===== src/rtl/fifo_arb_pkg.sv =====
// Shared types for the FIFO write-port arbiter.
// Holds the FSM state enum and the beat counter width.
package fifo_arb_pkg;

  typedef enum logic {
    IDLE = 1'b0,
    OWN  = 1'b1
  } state_t;

  localparam int burst_max = 15;
  localparam int cw        = 4;

endpackage


===== src/rtl/rr_pick.sv =====
// Combinational round-robin picker.
// Ports: req/mask (candidates), last_winner (search starts one above),
// pick (one-hot winner), valid (any candidate found).
module rr_pick #(
  parameter int nreq = 4,
  parameter int iw   = 2
) (
  input  logic [nreq-1:0] req,
  input  logic [nreq-1:0] mask,
  input  logic [iw-1:0]   last_winner,
  output logic [nreq-1:0] pick,
  output logic            valid
);

  logic [nreq-1:0] cand;

  assign cand = req & mask;

  // Two passes: indices above the last winner first, then wrap to 0.
  always_comb begin
    pick  = '0;
    valid = 1'b0;
    for (int i = 0; i < nreq; i++) begin
      if (!valid && cand[i] && (i > int'(last_winner))) begin
        pick[i] = 1'b1;
        valid   = 1'b1;
      end
    end
    for (int i = 0; i < nreq; i++) begin
      if (!valid && cand[i] && (i <= int'(last_winner))) begin
        pick[i] = 1'b1;
        valid   = 1'b1;
      end
    end
  end

endmodule


===== src/rtl/fifo_wr_arbiter.sv =====
// Round-robin arbiter sharing one FIFO write port among nreq requesters.
// Ports: clk, rst (sync, active-low), req, req_data (packed per requester),
// full, gnt (registered one-hot), wr_en, data_out, busy.
module fifo_wr_arbiter
  import fifo_arb_pkg::*;
#(
  parameter int width = 8,
  parameter int nreq  = 4,
  parameter int burst = 4
) (
  input  logic                  clk,
  input  logic                  rst,
  input  logic [nreq-1:0]       req,
  input  logic [nreq*width-1:0] req_data,
  input  logic                  full,
  output logic [nreq-1:0]       gnt,
  output logic                  wr_en,
  output logic [width-1:0]      data_out,
  output logic                  busy
);

  localparam int iw = (nreq > 1) ? $clog2(nreq) : 1;
  localparam logic [cw-1:0] last_cnt = cw'(burst - 1);

  state_t          state, state_nx;
  logic [nreq-1:0] gnt_q, gnt_nx;
  logic [nreq-1:0] mask, pick;
  logic            pick_vld;
  logic [cw-1:0]   cnt, cnt_nx;
  logic [iw-1:0]   lw, lw_nx, pick_idx;
  logic            own_req, accept, rel;
  logic [width-1:0] dmux;

  // The releasing owner is excluded so a lone requester that used up
  // its burst goes through IDLE before winning again.
  assign mask = (state == OWN) ? ~gnt_q : '1;

  rr_pick #(
    .nreq(nreq),
    .iw  (iw)
  ) u_pick (
    .req        (req),
    .mask       (mask),
    .last_winner(lw),
    .pick       (pick),
    .valid      (pick_vld)
  );

  always_comb begin
    pick_idx = '0;
    for (int i = 0; i < nreq; i++) begin
      if (pick[i]) pick_idx = iw'(i);
    end
  end

  assign own_req = |(gnt_q & req);
  assign accept  = own_req & ~full;
  assign rel     = (state == OWN) &&
                   (!own_req || (accept && cnt == last_cnt));

  always_comb begin
    state_nx = state;
    gnt_nx   = gnt_q;
    cnt_nx   = cnt;
    lw_nx    = lw;
    unique case (state)
      IDLE: begin
        cnt_nx = '0;
        gnt_nx = '0;
        if (pick_vld) begin
          state_nx = OWN;
          gnt_nx   = pick;
          lw_nx    = pick_idx;
        end
      end
      OWN: begin
        if (rel) begin
          cnt_nx = '0;
          if (pick_vld) begin
            gnt_nx = pick;
            lw_nx  = pick_idx;
          end else begin
            state_nx = IDLE;
            gnt_nx   = '0;
          end
        end else if (accept) begin
          cnt_nx = cnt + cw'(1);
        end
      end
      default: begin
        state_nx = IDLE;
        gnt_nx   = '0;
        cnt_nx   = '0;
      end
    endcase
  end

  always_ff @(posedge clk) begin
    if (!rst) begin
      state <= IDLE;
      gnt_q <= '0;
      cnt   <= '0;
      lw    <= iw'(nreq - 1);
    end else begin
      state <= state_nx;
      gnt_q <= gnt_nx;
      cnt   <= cnt_nx;
      lw    <= lw_nx;
    end
  end

  always_comb begin
    dmux = '0;
    for (int i = 0; i < nreq; i++) begin
      if (gnt_q[i]) dmux = req_data[i*width +: width];
    end
  end

  // Gated by rst so nothing is written while reset is held.
  assign gnt      = gnt_q;
  assign wr_en    = accept & rst;
  assign data_out = rst ? dmux : '0;
  assign busy     = rst & (state == OWN);

endmodule


===== config.mk =====
export PLATFORM = asap7
export DESIGN_NAME = fifo_wr_arbiter
export DESIGN_NICKNAME = d
export VERILOG_FILES = /design/src/rtl/fifo_arb_pkg.sv /design/src/rtl/rr_pick.sv /design/src/rtl/fifo_wr_arbiter.sv
export SDC_FILE = /design/constraint.sdc
export NUM_CORES = 1
export LEC_CHECK = 0
export ABC_AREA = 1
export BUFFER_PORTS_ARGS = -buffer_cell BUFx2_ASAP7_75t_R
export CORE_MARGIN = 1.2
export CORE_UTILIZATION = 35
export CORNER = WC
export CTS_CLUSTER_DIAMETER = 50
export DETAILED_ROUTE_END_ITERATION = 6
export GPL_ROUTABILITY_DRIVEN = 0
export GPL_TIMING_DRIVEN = 0
export PLACE_DENSITY_LB_ADDON = 0.1
export SLEW_MARGIN = 20
export SYNTH_ARGS = -nofsm -noshare
export SYNTH_HDL_FRONTEND = slang
export SYNTH_HIERARCHICAL = 1
export SYNTH_MINIMUM_KEEP_SIZE = 0
export SYNTH_SLANG_ARGS = --single-unit
export TNS_END_PERCENT = 1

===== constraint.sdc =====
# times in ps, capacitances in fF
create_clock -name clk -period 1060 [get_ports clk]
set_clock_uncertainty 5 [all_clocks]
set_input_delay 53 -clock clk [delete_from_list [all_inputs] [get_ports clk]]
set_output_delay 53 -clock clk [all_outputs]
set_load 0.5 [all_outputs]

===== asap7_excerpts/config.mk =====
# Some lines of asap7/config.mk
# A value set with ?= is a default, which the design's own settings replace.
export DONT_USE_CELLS          = *x1p*_ASAP7* *xp*_ASAP7*
export DONT_USE_CELLS          += SDF* ICG*
export PLACE_DENSITY ?= 0.60
export MIN_ROUTING_LAYER       ?= M2
export MIN_CLK_ROUTING_LAYER   ?= M4
export MAX_ROUTING_LAYER       ?= M7

===== asap7_excerpts/tech.lef =====
# Some lines of asap7/lef/asap7_tech_1x_201209.lef
LAYER M1
  TYPE ROUTING ;
  DIRECTION VERTICAL ;
  PITCH 0.036 ;
  WIDTH 0.018 ;
END M1
LAYER M2
  TYPE ROUTING ;
  DIRECTION HORIZONTAL ;
  WIDTH 0.018 ;
  PITCH 0.045 0.036 ;
END M2
LAYER M3
  TYPE ROUTING ;
  DIRECTION VERTICAL ;
  PITCH 0.036 ;
  WIDTH 0.018 ;
END M3
LAYER M4
  TYPE ROUTING ;
  DIRECTION HORIZONTAL ;
  PITCH 0.048 ;
  WIDTH 0.024 ;
END M4
LAYER M5
  TYPE ROUTING ;
  DIRECTION VERTICAL ;
  PITCH 0.048 ;
  WIDTH 0.024 ;
END M5
LAYER M6
  TYPE ROUTING ;
  DIRECTION HORIZONTAL ;
  PITCH 0.064 ;
  WIDTH 0.032 ;
END M6
LAYER M7
  TYPE ROUTING ;
  DIRECTION VERTICAL ;
  PITCH 0.064 ;
  WIDTH 0.032 ;
  TYPE ROUTING ;
  DIRECTION VERTICAL ;
END M7
# Some lines of asap7/lef/asap7sc7p5t_28_R_1x_220121a.lef
SITE asap7sc7p5t
  CLASS CORE ;
  SIZE 0.054 BY 0.270 ;
END asap7sc7p5t

===== asap7_excerpts/setRC.tcl =====
# Some lines of asap7/setRC.tcl
# kohm/um and fF/um, for estimates until the routed wires are extracted.
set_layer_rc -layer M2 -resistance 4.62311E-02 -capacitance 1.84542E-01
set_layer_rc -layer M3 -resistance 3.63251E-02 -capacitance 1.53955E-01
set_layer_rc -layer M4 -resistance 2.03083E-02 -capacitance 1.89434E-01
set_layer_rc -layer M5 -resistance 1.93005E-02 -capacitance 1.71593E-01
set_layer_rc -layer M6 -resistance 1.18619E-02 -capacitance 1.76146E-01
set_layer_rc -layer M7 -resistance 1.25311E-02 -capacitance 1.47030E-01
set_wire_rc -signal -resistance 3.23151E-02 -capacitance 1.73323E-01
set_wire_rc -clock -resistance 5.13971E-02 -capacitance 1.44549E-01

===== asap7_excerpts/cells.lib =====
/* Parts of the Liberty data used for synthesis and timing (excerpt, values as in the source).
   Cells: for some kinds of gate, the type with the most total area after synthesis (run 1). Some
   cells of the worst setup path after layout (run 1) are included. Delay tables are given for some
   arcs of that path, cut to the rows and columns near its slews and loads. Of an arc's conditions,
   only those that set its delay on the path are kept. All files have the units and conditions of
   the first. Everything else is left out. */
/* asap7/lib/NLDM/asap7sc7p5t_AO_RVT_SS_nldm_211120.lib.gz */
library (asap7sc7p5t_AO_RVT_SS_nldm_211120) {
  delay_model : table_lookup;
  capacitive_load_unit (1,ff);
  leakage_power_unit : "1pW";
  time_unit : "1ps";
  voltage_unit : "1V";
  nom_temperature : 100;
  nom_voltage : 0.63;
  operating_conditions (PVT_0P63V_100C) {
    process : 1;
    temperature : 100;
    voltage : 0.63;
  }
  lu_table_template (delay_template_7x7_x1) {
    variable_1 : input_net_transition;
    variable_2 : total_output_net_capacitance;
  }
  cell (AOI21x1_ASAP7_75t_R) {
    area : 0.11664;
    leakage_power () {
      value : 1808.77;
    }
    pin (Y) {
      direction : output;
      function : "(!A1 * !B) + (!A2 * !B)";
      timing () {
        related_pin : "B";
        timing_sense : negative_unate;
        timing_type : combinational;
        when : "(A1 * !A2)";
        cell_rise (delay_template_7x7_x1) {
          index_1 ("20, 40, 80");
          index_2 ("1.44, 2.88, 5.76");
          values ( \
            "24.1901, 33.5064, 51.896", \
            "30.3571, 39.7861, 58.305", \
            "38.696, 51.1951, 71.2068" \
          );
        }
      }
    }
    pin (A1) {
      direction : input;
      capacitance : 1.02945;
    }
    pin (A2) {
      direction : input;
      capacitance : 0.885352;
    }
    pin (B) {
      direction : input;
      capacitance : 1.06635;
    }
  }
}
/* asap7/lib/NLDM/asap7sc7p5t_INVBUF_RVT_SS_nldm_220122.lib.gz */
library (asap7sc7p5t_INVBUF_RVT_SS_nldm_211120) {
  lu_table_template (delay_template_7x7_x1) {
    variable_1 : input_net_transition;
    variable_2 : total_output_net_capacitance;
  }
  cell (BUFx3_ASAP7_75t_R) {
    area : 0.08748;
    pin (Y) {
      direction : output;
      function : "A";
      timing () {
        related_pin : "A";
        timing_sense : positive_unate;
        timing_type : combinational;
        cell_rise (delay_template_7x7_x1) {
          index_1 ("10, 20, 40, 80");
          index_2 ("5.76, 11.52");
          values ( \
            "33.8478, 46.5008", \
            "37.5719, 50.2205", \
            "44.2903, 56.9299", \
            "54.324, 67.0602" \
          );
        }
      }
    }
    pin (A) {
      direction : input;
      capacitance : 0.587707;
    }
  }
  cell (INVx3_ASAP7_75t_R) {
    area : 0.0729;
    pin (Y) {
      direction : output;
      function : "!A";
      timing () {
        related_pin : "A";
        timing_sense : negative_unate;
        timing_type : combinational;
        cell_fall (delay_template_7x7_x1) {
          index_1 ("40, 80");
          index_2 ("1.44, 2.88");
          values ( \
            "14.9617, 19.5175", \
            "19.9924, 26.2912" \
          );
        }
      }
    }
    pin (A) {
      direction : input;
      capacitance : 1.64217;
    }
  }
}
/* asap7/lib/NLDM/asap7sc7p5t_OA_RVT_SS_nldm_211120.lib.gz */
library (asap7sc7p5t_OA_RVT_SS_nldm_211120) {
  cell (OA21x2_ASAP7_75t_R) {
    area : 0.10206;
    leakage_power () {
      value : 2495.68;
    }
    pin (Y) {
      direction : output;
      function : "(A1 * B) + (A2 * B)";
    }
    pin (A1) {
      direction : input;
      capacitance : 0.513005;
    }
    pin (A2) {
      direction : input;
      capacitance : 0.542924;
    }
    pin (B) {
      direction : input;
      capacitance : 0.531608;
    }
  }
}
/* asap7/lib/NLDM/asap7sc7p5t_SEQ_RVT_SS_nldm_220123.lib */
library (asap7sc7p5t_SEQ_RVT_SS_nldm_220123) {
  lu_table_template (delay_template_7x7) {
    variable_1 : input_net_transition;
    variable_2 : total_output_net_capacitance;
  }
  cell (DFFHQNx1_ASAP7_75t_R) {
    area : 0.2916;
    leakage_power () {
      value : 3148.24;
    }
    pin (QN) {
      direction : output;
      function : "IQN";
      timing () {
        related_pin : "CLK";
        timing_sense : non_unate;
        timing_type : rising_edge;
        cell_rise (delay_template_7x7) {
          index_1 ("20, 40");
          index_2 ("0.72, 1.44");
          values ( \
            "74.3807, 82.0118", \
            "81.1795, 88.81" \
          );
        }
      }
    }
    pin (CLK) {
      direction : input;
      capacitance : 0.446638;
    }
    pin (D) {
      direction : input;
      capacitance : 0.524726;
    }
    ff (IQN,IQNN) {
      clocked_on : "CLK";
      next_state : "!D";
    }
  }
}
/* asap7/lib/NLDM/asap7sc7p5t_SIMPLE_RVT_SS_nldm_211120.lib.gz */
library (asap7sc7p5t_SIMPLE_RVT_SS_nldm_211120) {
  lu_table_template (delay_template_7x7_x1) {
    variable_1 : input_net_transition;
    variable_2 : total_output_net_capacitance;
  }
  cell (NAND2x1_ASAP7_75t_R) {
    area : 0.08748;
    leakage_power () {
      value : 1019.9;
    }
    pin (Y) {
      direction : output;
      function : "(!A) + (!B)";
    }
    pin (A) {
      direction : input;
      capacitance : 0.924899;
    }
    pin (B) {
      direction : input;
      capacitance : 0.924444;
    }
  }
  cell (NAND2x2_ASAP7_75t_R) {
    area : 0.1458;
    pin (Y) {
      direction : output;
      function : "(!A) + (!B)";
      timing () {
        related_pin : "B";
        timing_sense : negative_unate;
        timing_type : combinational;
        cell_rise (delay_template_7x7_x1) {
          index_1 ("10, 20, 40");
          index_2 ("2.88, 5.76");
          values ( \
            "19.1879, 28.5666", \
            "22.496, 32.0957", \
            "29.5775, 39.4848" \
          );
        }
      }
    }
    pin (A) {
      direction : input;
      capacitance : 1.79122;
    }
    pin (B) {
      direction : input;
      capacitance : 1.91095;
    }
  }
  cell (NOR3x2_ASAP7_75t_R) {
    area : 0.2916;
    pin (Y) {
      direction : output;
      function : "(!A * !B * !C)";
      timing () {
        related_pin : "A";
        timing_sense : negative_unate;
        timing_type : combinational;
        cell_fall (delay_template_7x7_x1) {
          index_1 ("40, 80");
          index_2 ("1.44, 2.88, 5.76");
          values ( \
            "23.0361, 28.0922, 36.0358", \
            "31.1757, 38.1196, 48.9429" \
          );
        }
      }
    }
    pin (A) {
      direction : input;
      capacitance : 2.50344;
    }
    pin (B) {
      direction : input;
      capacitance : 2.43679;
    }
    pin (C) {
      direction : input;
      capacitance : 2.24021;
    }
  }
}

The excerpt's cells in the synthesized netlist (run 1)

Cells by type:

| cell type        | count | area of all instances (µm²) |
|---|---|---|
| DFFHQNx1         | 11    | 3.208 |
| OA21x2           | 21    | 2.143 |
| NAND2x1          | 22    | 1.925 |
| AOI21x1          | 11    | 1.283 |
| NAND2x2          | 4     | 0.583 |
| NOR3x2           | 1     | 0.292 |
| BUFx3            | 3     | 0.262 |
| INVx3            | 2     | 0.146 |
| other types (21) | 85    | 8.529 |
| all cells        | 160   | 18.371 |

Slew, load and delay along the final worst setup path (run 1)

With extracted wires. A load is pins plus wire; the timer also models wire resistance, so a delay can differ from the table's value at that load.

Path type: register to register
Clock arrival at the launching flip-flop: 58.7 ps

Arcs:

| cell type | arc       | edge in and out | wire delay to the input (ps) | input transition (ps) | load capacitance (fF) | cell delay (ps) |
|---|---|---|---|---|---|---|
| DFFHQNx1  | CLK -> QN | rise -> rise    | 0.0                          | 31.9                  | 0.60                  | 77.1 |
| BUFx3     | A -> Y    | rise -> rise    | 0.0                          | 25.5                  | 7.79                  | 43.2 |
| INVx1     | A -> Y    | rise -> fall    | 1.8                          | 45.1                  | 2.19                  | 29.2 |
| BUFx2     | A -> Y    | fall -> fall    | 0.1                          | 32.7                  | 8.04                  | 54.8 |
| NAND2x1   | B -> Y    | fall -> rise    | 0.3                          | 50.0                  | 0.98                  | 27.5 |
| AND2x4    | B -> Y    | rise -> rise    | 0.1                          | 37.1                  | 3.61                  | 38.2 |
| NAND2x2   | B -> Y    | rise -> fall    | 0.5                          | 21.3                  | 2.99                  | 18.0 |
| NAND2x2   | B -> Y    | fall -> rise    | 0.2                          | 21.8                  | 4.45                  | 28.2 |
| NOR3x2    | A -> Y    | rise -> fall    | 0.3                          | 43.1                  | 4.13                  | 32.3 |
| NAND3x2   | A -> Y    | fall -> rise    | 0.3                          | 35.4                  | 2.93                  | 30.3 |
| INVx3     | A -> Y    | rise -> fall    | 0.5                          | 46.0                  | 1.93                  | 17.3 |
| NAND2x2   | B -> Y    | fall -> rise    | 0.1                          | 17.8                  | 3.72                  | 24.4 |
| INVx1     | A -> Y    | rise -> fall    | 0.3                          | 40.1                  | 1.09                  | 20.8 |
| AOI21x1   | B -> Y    | fall -> rise    | 0.0                          | 21.2                  | 4.99                  | 47.2 |
| NAND2x1   | B -> Y    | rise -> fall    | 0.2                          | 86.0                  | 1.41                  | 29.8 |
| NAND3x1   | A -> Y    | fall -> rise    | 0.1                          | 34.4                  | 0.75                  | 24.0 |

Arrival: 605.7 ps
Required time: 1091.3 ps
Setup slack: 485.6 ps

==> results.sh, run 1 <==
export IMPL_synth_area_leader_cell="DFFHQNx1"
export IMPL_ff2ff_setup_slack_ps=486
export IMPL_diodes=0
export IMPL_max_vdd_ir_drop_uv=378.5
export IMPL_cts_tree="built"
export IMPL_powerDensity_nw_per_um2=1877
export IMPL_die_y_microns=9.644
export IMPL_wirelength_microns=431
export IMPL_holdWs_ps=38.28
export IMPL_ys_types=29
export IMPL_first_iter_violations=21
export IMPL_numCtsBuffers=3
export IMPL_crit_chain="BUFx3 > INVx1 > BUFx2 > NAND2x1 > AND2x4 > NAND2x2 > NAND2x2 > NOR3x2 > NAND3x2 > INVx3 > NAND2x2 > INVx1 > AOI21x1 > NAND2x1 > NAND3x1"
export IMPL_yosysWarnings=33
export IMPL_synth_top_area_share_pct=17.46
export IMPL_nets=256
export IMPL_port_buffers=52
export IMPL_pre_cts_slack_ps=488.6
export IMPL_cp_start_kind="flip-flop"
export IMPL_grt_use_total_pct=5.856
export IMPL_cts_max_level=1
export IMPL_hpwlAfterDp_microns=358.8
export IMPL_cts_hold_buf=0
export IMPL_dieArea_sq_um=93.01
export IMPL_mostFrequentLayoutCell="BUFx2"
export IMPL_maxSlewViolCount=0
export IMPL_cts_buffer_depth=2
export IMPL_core_area_sq_um=50.42
export IMPL_clock_latency_ps=59
export IMPL_hold_violations=0
export IMPL_grt_pass1_vias=1540
export IMPL_die_x_microns=9.644
export IMPL_synth_fp_nets=199
export IMPL_max_stage_delay_ps=77
export IMPL_via_per_inst=5.787
export IMPL_worstHoldPathType="in -> reg"
export IMPL_drv_cap=0
export IMPL_grt_max_degree=11
export IMPL_synthArstFlopShare_pct=0
export IMPL_finalCritPeriodShare_pct=54.19
export IMPL_hold_end="cnt[3]$_SDFFE_PN0P_"
export IMPL_max_freq_mhz=1741
export IMPL_syn_area_sq_um=18.37
export IMPL_ant_nets=0
export IMPL_leakage_nw=294.7
export IMPL_ys_seq_elements=11
export IMPL_crit_top_cell="NAND2x2"
export IMPL_setup_viol=0
export IMPL_final_cell_mix="62 x BUFx2, 22 x NAND2x1, 21 x OA21x2"
export IMPL_io_pins=53
export IMPL_drive_above_1_share_pct=54.17
export IMPL_tns_ps=0
export IMPL_grt_overflow=0
export IMPL_rows=26
export IMPL_synth_area_per_cell_sq_um=0.1148
export IMPL_cts_root_buf="BUFx2"
export IMPL_worstMarginPinSlew_ps=126.6
export IMPL_crit_path_end_kind="flip-flop"
export IMPL_instances_no_fill=268
export IMPL_drc=0
export IMPL_path_max_fanout=10
export IMPL_rsz0062_at_grt="false"
export IMPL_crit_required_ps=1091
export IMPL_status="finished, final reports clean"
export IMPL_timing_rr_end="lw[0]$_SDFFE_PN1P_"
export IMPL_place_inst=264
export IMPL_seq_area_frac_synth_pct=17.46
export IMPL_hold_path_cell_count=4
export IMPL_path_class="reg -> reg"
export IMPL_total_power_mw=0.04499
export IMPL_vias=1551
export IMPL_cts_setup_buffers=0
export IMPL_setup_ws_ps=485.6
export IMPL_synth_main_ff_cell="DFFHQNx1"
export IMPL_slowest_stage="DFFHQNx1"
export IMPL_post_route_min_period_ps=574.4
export IMPL_clkTransAtPathRegs_ps=32
export IMPL_areaGrowthSynthToFinish_pct=30.47
export IMPL_final_area_sq_um=23.97
export IMPL_grt_pass1_wl_microns=686
export IMPL_syn_inst=160
export IMPL_critPathArrivalTime_ps=606
export IMPL_dpl_cell_area_sq_um=23.68
export IMPL_final_core_util_pct=47.54
export IMPL_reg2reg_depth=15
export IMPL_r2r_start="gnt[1]$_SDFFE_PN0P_"
export IMPL_start_util_pct=36.44
export IMPL_fillCellCount=288
export IMPL_drt_wirelength_per_cell_microns=1.608
export IMPL_synthTopCellsByArea="DFFHQNx1 17%, OA21x2 12%, NAND2x1 10%, AOI21x1 7.0%, OA22x2 6.3%"
export IMPL_cts_resized=0
export IMPL_clock_sinks=11
export IMPL_dr_pass1_iters=2
export IMPL_hp_start="full"
export IMPL_slew_headroom_pct=60.43
synthesized netlist by cell type, drive strengths merged, types with 2 or more instances:
cell	number
NOR2	9
AOI22	2
OA21	21
DFFHQN	11
BUF	10
OA22	8
INV	19
AND3	11
OAI21	4
NAND2	26
AOI21	11
AND2	6
AO21	11
NOR3	4
NAND3	3
logic make-up (layout without fill, tap and decap cells):
logic type	after synthesis	in the layout	synth area share, %
XOR/XNOR	1	1	0.8730
buffers and inverters	29	85	9.841
AO/OA/AOI/OAI	59	59	35.79
AND/OR/NAND/NOR	60	60	36.03
flip-flops	11	11	17.46
critical path: cells and delay by family, from the launching register on:
family / cells / cell delay [ps]
AO/OA/AOI/OAI: 1 / 47
buffers and inverters: 5 / 165
flip-flops: 1 / 77
AND/OR/NAND/NOR: 9 / 253
worst max-delay path by stage:
stage          slack, ps                  to  cells after the start           startpoint
2_1_floorplan        532  lw[0]$_SDFFE_PN1P_                     15  gnt[1]$_SDFFE_PN0P_
4_1_cts              486  lw[0]$_SDFFE_PN1P_                     15  gnt[1]$_SDFFE_PN0P_
6_report             486  lw[0]$_SDFFE_PN1P_                     15  gnt[1]$_SDFFE_PN0P_
3_5_place_dp         489  lw[0]$_SDFFE_PN1P_                     15  gnt[1]$_SDFFE_PN0P_
5_1_grt              451  lw[0]$_SDFFE_PN1P_                     15  gnt[1]$_SDFFE_PN0P_
3_3_place_gp         496  lw[0]$_SDFFE_PN1P_                     15  gnt[1]$_SDFFE_PN0P_
metal layers:
metal  part of all wire, %  global-route usage, %  wire, microns  vias to the layer above
M1                       -                      -              -                      649
M2                      36                  11.64            157                      802
M3                      46                  12.24            198                       71
M4                      12                  2.658             52                       21
M5                     5.1                  1.735             22                        4
M6                       0                      0              0                        4
M7                       0                      0              0                        -
flip-flops by register name, indices dropped and copies added (netlist names):
register,cells
cnt,4
gnt,4
lw,2
state,1
where the power goes:
group	internal [mW]	total [mW]	switching, mW
Sequential	0.0114	0.0118	0.000436
Combinational	0.0129	0.0270	0.0138
Clock	0.00297	0.00616	0.00318
Total	0.0272	0.0450	0.0175
area by class of cell:
class / instances / area (sq um) / area share (%)
Tap cell: 52 / 1.516 / 6.326
Sequential cell: 11 / 3.208 / 13.38
Inverter: 19 / 0.9623 / 4.015
Buffer: 10 / 0.8456 / 3.528
Clock buffer: 4 / 0.2916 / 1.217
Multi-Input combinational cell: 120 / 13.36 / 55.72
Timing Repair Buffer: 52 / 3.791 / 15.82
Power figures use the tool's default switching activity.
==> run 2, diff against run 1 <==
==> constraint.sdc (replaced) <==
# times in ps, capacitances in fF
create_clock -name clk -period 600 [get_ports clk]
set_clock_uncertainty 5 [all_clocks]
set_input_delay 30 -clock clk [delete_from_list [all_inputs] [get_ports clk]]
set_output_delay 30 -clock clk [all_outputs]
set_load 0.5 [all_outputs]
==> run 2 against run 1 <==
Net effect:
- non-clock buffer count unchanged
- critical endpoint unchanged
- combinational power up 76%
- hold slack worse by 23 ps
- fmax up 1.9%
- core utilization about the same
- largest cell class unchanged
- first-iteration DRC count unchanged
- via count about the same
- largest power group unchanged
==> results.sh, run 2 (same netlist as run 1, synthesis figures left out) <==
export IMPL_worstMarginPinSlew_ps=126.6
export IMPL_grt_pass1_vias=1540
export IMPL_r2r_start="gnt[1]$_SDFFE_PN0P_"
export IMPL_leakage_nw=295.7
export IMPL_powerDensity_nw_per_um2=3307
export IMPL_post_route_min_period_ps=563.8
export IMPL_path_class="reg -> reg"
export IMPL_vias=1550
export IMPL_cts_setup_buffers=0
export IMPL_rows=26
export IMPL_via_per_inst=5.784
export IMPL_drt_wirelength_per_cell_microns=1.608
export IMPL_place_inst=264
export IMPL_finalCritPeriodShare_pct=93.97
export IMPL_multi_input_area_sq_um=13.36
export IMPL_numCtsBuffers=3
export IMPL_hp_start="full"
export IMPL_power_switching_mw=0.03083
export IMPL_grt_use_total_pct=5.856
export IMPL_grt_overflow=0
export IMPL_path_max_fanout=10
export IMPL_instances_no_fill=268
export IMPL_fillCellCount=287
export IMPL_mostFrequentLayoutCell="BUFx2"
export IMPL_clock_latency_ps=59
export IMPL_ant_nets=0
export IMPL_nets=256
export IMPL_crit_start="gnt[1]$_SDFFE_PN0P_"
export IMPL_diodes=0
export IMPL_die_y_microns=9.644
export IMPL_dr_pass1_iters=2
export IMPL_comb_power_share_pct=59.9
export IMPL_dpl_cell_area_sq_um=23.68
export IMPL_final_area_sq_um=23.98
export IMPL_cts_max_level=1
export IMPL_final_cell_mix="61 x BUFx2, 22 x NAND2x1, 21 x OA21x2"
export IMPL_start_util_pct=36.44
export IMPL_rsz0062_at_grt="false"
export IMPL_slew_headroom_pct=60.43
export IMPL_drc=0
export IMPL_cts_tree="built"
export IMPL_power_switching_share_pct=38.87
export IMPL_clock_sinks=11
export IMPL_status="finished, final reports clean"
export IMPL_maxSlewViolCount=0
export IMPL_grt_pass1_wl_microns=686
export IMPL_clkTransAtPathRegs_ps=32
export IMPL_clock_power_share_pct=13.7
export IMPL_port_buffers=52
export IMPL_die_x_microns=9.644
export IMPL_grt_max_degree=11
export IMPL_tns_ps=0
export IMPL_cts_buffer_depth=2
export IMPL_regArea_sq_um=3.208
export IMPL_wirelength_microns=431
export IMPL_max_vdd_ir_drop_uv=667.5
export IMPL_hold_violations=0
export IMPL_io_pins=53
export IMPL_cts_resized=0
export IMPL_dieArea_sq_um=93.01
export IMPL_critPathArrivalTime_ps=595
export IMPL_p_seq_share_pct=26.4
export IMPL_intPower_mw=0.04819
export IMPL_max_freq_mhz=1774
export IMPL_cp_start_kind="flip-flop"
export IMPL_areaGrowthSynthToFinish_pct=30.55
export IMPL_drive_above_1_share_pct=54.17
export IMPL_core_area_sq_um=50.42
export IMPL_first_iter_violations=21
export IMPL_crit_path_end_kind="flip-flop"
export IMPL_setup_viol=0
export IMPL_cts_root_buf="BUFx2"
export IMPL_drv_cap=0
export IMPL_hpwlAfterDp_microns=358.8
export IMPL_worstHoldPathType="in -> reg"
export IMPL_cts_hold_buf=0
export IMPL_crit_required_ps=631
[run 2: final cells by class]
class | count | share of cell area [%]
Sequential cell | 11 | 13.37
Inverter | 19 | 4.012
Timing Repair Buffer | 52 | 15.81
Tap cell | 52 | 6.322
Multi-Input combinational cell | 120 | 55.68
Buffer | 10 | 3.587
Clock buffer | 4 | 1.216
[run 2: metal layers]
layer | track usage [%] | up-vias | part of all wire (%) | wire length [microns]
M2 | 11.64 | 801 | 36 | 157
M4 | 2.658 | 21 | 12 | 52
M3 | 12.24 | 71 | 46 | 198
M7 | 0 | - | 0 | 0
M5 | 1.735 | 4 | 5.1 | 22
M1 | - | 649 | - | -
M6 | 0 | 4 | 0 | 0
[run 2: metrics by stage]
stage	worst slack, ps	total power [mW]	hold slack [ps]	util, %
floorplan	72.39	0.05846	45.11	-
CTS	26.07	0.07990	14.93	47.54
finish	36.21	0.07932	15.28	47.57
detailed placement	28.64	0.06942	83.69	46.96
global placement	36.34	0.06893	82.47	46.96
global route	2.684	0.08322	15.63	47.57
[run 2: path summary, 6_finish.rpt]
check	slack (ps)	depth (start not counted)	to
setup / recovery	36	15	lw[0]$_SDFFE_PN1P_
hold / removal	15	4	cnt[3]$_SDFFE_PN0P_
setup reg to reg	36	15	lw[0]$_SDFFE_PN1P_
hold reg to reg	107	2	cnt[2]$_SDFFE_PN0P_
[run 2: power groups by stage]
stage	registers [mW]	logic (mW)	clock network (mW)
floorplan	0.0215	0.0370	0
global placement	0.0216	0.0473	0
detailed placement	0.0216	0.0478	0
CTS	0.0209	0.0479	0.0111
global route	0.0210	0.0505	0.0117
finish	0.0209	0.0475	0.0109
[run 2: critical path: stages (launching register included)]
cell	delay [ps]
DFFHQNx1	77
BUFx3	43
INVx1	30
BUFx3	47
NAND2x1	24
AND2x4	38
NAND2x2	18
NAND2x2	28
NOR3x2	32
NAND3x2	30
INVx3	17
NAND2x2	24
INVx1	21
AOI21x1	47
NAND2x1	30
NAND3x1	24
==> run 3, diff against run 2 <==
--- a/config.mk
+++ b/config.mk
@@ -15,6 +15,7 @@
 export GPL_ROUTABILITY_DRIVEN = 0
 export GPL_TIMING_DRIVEN = 0
 export PLACE_DENSITY_LB_ADDON = 0.1
+export RECOVER_POWER = 50
 export SLEW_MARGIN = 20
 export SYNTH_ARGS = -nofsm -noshare
 export SYNTH_HDL_FRONTEND = slang
==> run 3 against run 2 <==
Net effect:
- die area did not move
- critical path type unchanged
- fmax did not move
- critical path depth did not move
- routed wire length did not move
- critical endpoint unchanged
- largest cell class unchanged
- clock power barely moved
- sequential power barely moved
- final cell count did not move
- register-to-register slack barely moved
==> results.sh, run 3 (same netlist as run 1, synthesis figures left out) <==
export IMPL_die_y_microns=9.644
export IMPL_dr_pass1_iters=2
export IMPL_setup_ws_ps=36.21
export IMPL_drt_wirelength_per_cell_microns=1.608
export IMPL_drc=0
export IMPL_wirelength_microns=431
export IMPL_ant_nets=0
export IMPL_clock_latency_ps=59
export IMPL_post_route_min_period_ps=563.8
export IMPL_core_area_sq_um=50.42
export IMPL_route_m3_wl_microns=198
export IMPL_cts_max_level=1
export IMPL_powerDensity_nw_per_um2=3309
export IMPL_status="finished, final reports clean"
export IMPL_cts_hold_buf=0
export IMPL_path_max_fanout=10
export IMPL_setup_viol=0
export IMPL_areaGrowthSynthToFinish_pct=30.24
export IMPL_clkTransAtPathRegs_ps=32
export IMPL_finalCritPeriodShare_pct=93.97
export IMPL_tns_ps=0
export IMPL_leakage_nw=295.1
export IMPL_critPathTopFamily="simple AND/OR/NAND/NOR gates"
export IMPL_numCtsBuffers=3
export IMPL_fillCellCount=287
export IMPL_worstSetupEndpoint="lw[0]$_SDFFE_PN1P_"
export IMPL_crit_cells=15
export IMPL_worstMarginPinSlew_ps=126.6
export IMPL_cts_tree="built"
export IMPL_grt_use_total_pct=5.856
export IMPL_rows=26
export IMPL_place_inst=264
export IMPL_wl_m4_microns=51
export IMPL_ff2ff_setup_slack_ps=36
export IMPL_nets=256
export IMPL_reg2reg_depth=15
export IMPL_crit_path_end_kind="flip-flop"
export IMPL_final_core_util_pct=47.46
export IMPL_cts_root_buf="BUFx2"
export IMPL_crit_required_ps=631
export IMPL_die_x_microns=9.644
export IMPL_diodes=0
export IMPL_timing_rr_end="lw[0]$_SDFFE_PN1P_"
export IMPL_drv_cap=0
export IMPL_vias=1546
export IMPL_critPathArrivalTime_ps=595
export IMPL_instances_no_fill=268
export IMPL_io_pins=53
export IMPL_r2r_start="gnt[1]$_SDFFE_PN0P_"
export IMPL_rsz0062_at_grt="false"
export IMPL_start_util_pct=36.44
export IMPL_crit_top_cell="NAND2x2"
export IMPL_grt_pass1_wl_microns=686
export IMPL_max_vdd_ir_drop_uv=667.3
export IMPL_dieArea_sq_um=93.01
export IMPL_maxSlewViolCount=0
export IMPL_cts_buffer_depth=2
export IMPL_crit_chain="BUFx3 > INVx1 > BUFx3 > NAND2x1 > AND2x4 > NAND2x2 > NAND2x2 > NOR3x2 > NAND3x2 > INVx3 > NAND2x2 > INVx1 > AOI21x1 > NAND2x1 > NAND3x1"
export IMPL_mostFrequentLayoutCell="BUFx2"
export IMPL_wl_m2_microns=158
export IMPL_final_cell_mix="61 x BUFx2, 23 x NAND2x1, 21 x OA21x2"
export IMPL_pre_cts_slack_ps=28.64
export IMPL_via_per_inst=5.769
export IMPL_hpwlAfterDp_microns=358.8
export IMPL_drive_above_1_share_pct=53.70
export IMPL_worstHoldPathType="in -> reg"
export IMPL_max_stage_delay_ps=77
export IMPL_cp_start_kind="flip-flop"
export IMPL_first_iter_violations=21
export IMPL_grt_pass1_vias=1540
export IMPL_port_buffers=52
export IMPL_hold_violations=0
export IMPL_max_freq_mhz=1774
export IMPL_slew_headroom_pct=60.43
export IMPL_clock_sinks=11
export IMPL_grt_max_degree=11
export IMPL_critPathBufInv=5
export IMPL_crit_start="gnt[1]$_SDFFE_PN0P_"
export IMPL_grt_overflow=0
export IMPL_slowest_stage="DFFHQNx1"
export IMPL_path_class="reg -> reg"
run 3: changes by cell type in the layout (fill, tap and decap cells not counted):
cell,change
NAND2x1,+1
NAND2x2,-1
run 3: final cells by class:
cell class / count / area [sq um] / area share [%]
clock buffer: 4 / 0.2916 / 1.219
timing repair buffer: 52 / 3.791 / 15.84
tap: 52 / 1.516 / 6.338
inverter: 19 / 0.9623 / 4.022
multi-input combinational: 120 / 13.30 / 55.58
sequential: 11 / 3.208 / 13.41
buffer: 10 / 0.8602 / 3.595
run 3: worst min-delay path by stage:
stage | startpoint | to | slack [ps] | cells after the start
detailed placement | full | cnt[3]$_SDFFE_PN0P_ | 84 | 4
CTS | full | cnt[3]$_SDFFE_PN0P_ | 15 | 4
global route | full | cnt[3]$_SDFFE_PN0P_ | 16 | 4
finish | full | cnt[3]$_SDFFE_PN0P_ | 15 | 4
global placement | full | cnt[3]$_SDFFE_PN0P_ | 82 | 4
floorplan | rst | cnt[3]$_SDFFE_PN0P_ | 45 | 2
run 3: tightest hold or removal path, delay by kind of cell:
kind                   cells  cell delay, ps
buffers and inverters      1              22
AOI/OAI and AO/OA          1              14
and+or+nand+nor            2              36
run 3: what timing repair did:
item,4_1_cts,5_1_grt
endpoints found under the setup margin,0,2
setup buffers,0,0
gates resized for setup,0,1
run 3: stage by stage:
step | power, mW | hold slack [ps] | instance area (sq um)
after floorplan | 0.05846 | 45.11 | 18.37
after global placement | 0.06893 | 82.47 | 23.68
after detailed placement | 0.06942 | 83.69 | 23.68
after CTS | 0.07990 | 14.93 | 23.97
after global routing | 0.08307 | 15.63 | 23.93
final | 0.07918 | 15.28 | 23.93
run 3: where the power goes:
part | internal [mW] | total [mW] | leakage (nW) | switching (mW)
combinational | 0.0228 | 0.0474 | 261 | 0.0243
sequential | 0.0201 | 0.0209 | 30.4 | 0.000770
clock | 0.00525 | 0.0109 | 3.77 | 0.00563
total | 0.0482 | 0.0792 | 295 | 0.0307
run 3: layer usage:
| layer | vias to the layer above | global-route usage (%) | share of wire (%) |
|---|---|---|---|
| M2 | 799 | 11.64 | 37 |
| M4 | 21 | 2.658 | 12 |
| M6 | 4 | 0 | 0 |
| M7 | - | 0 | 0 |
| M3 | 69 | 12.24 | 46 |
| M5 | 4 | 1.735 | 5.1 |
| M1 | 649 | - | - |
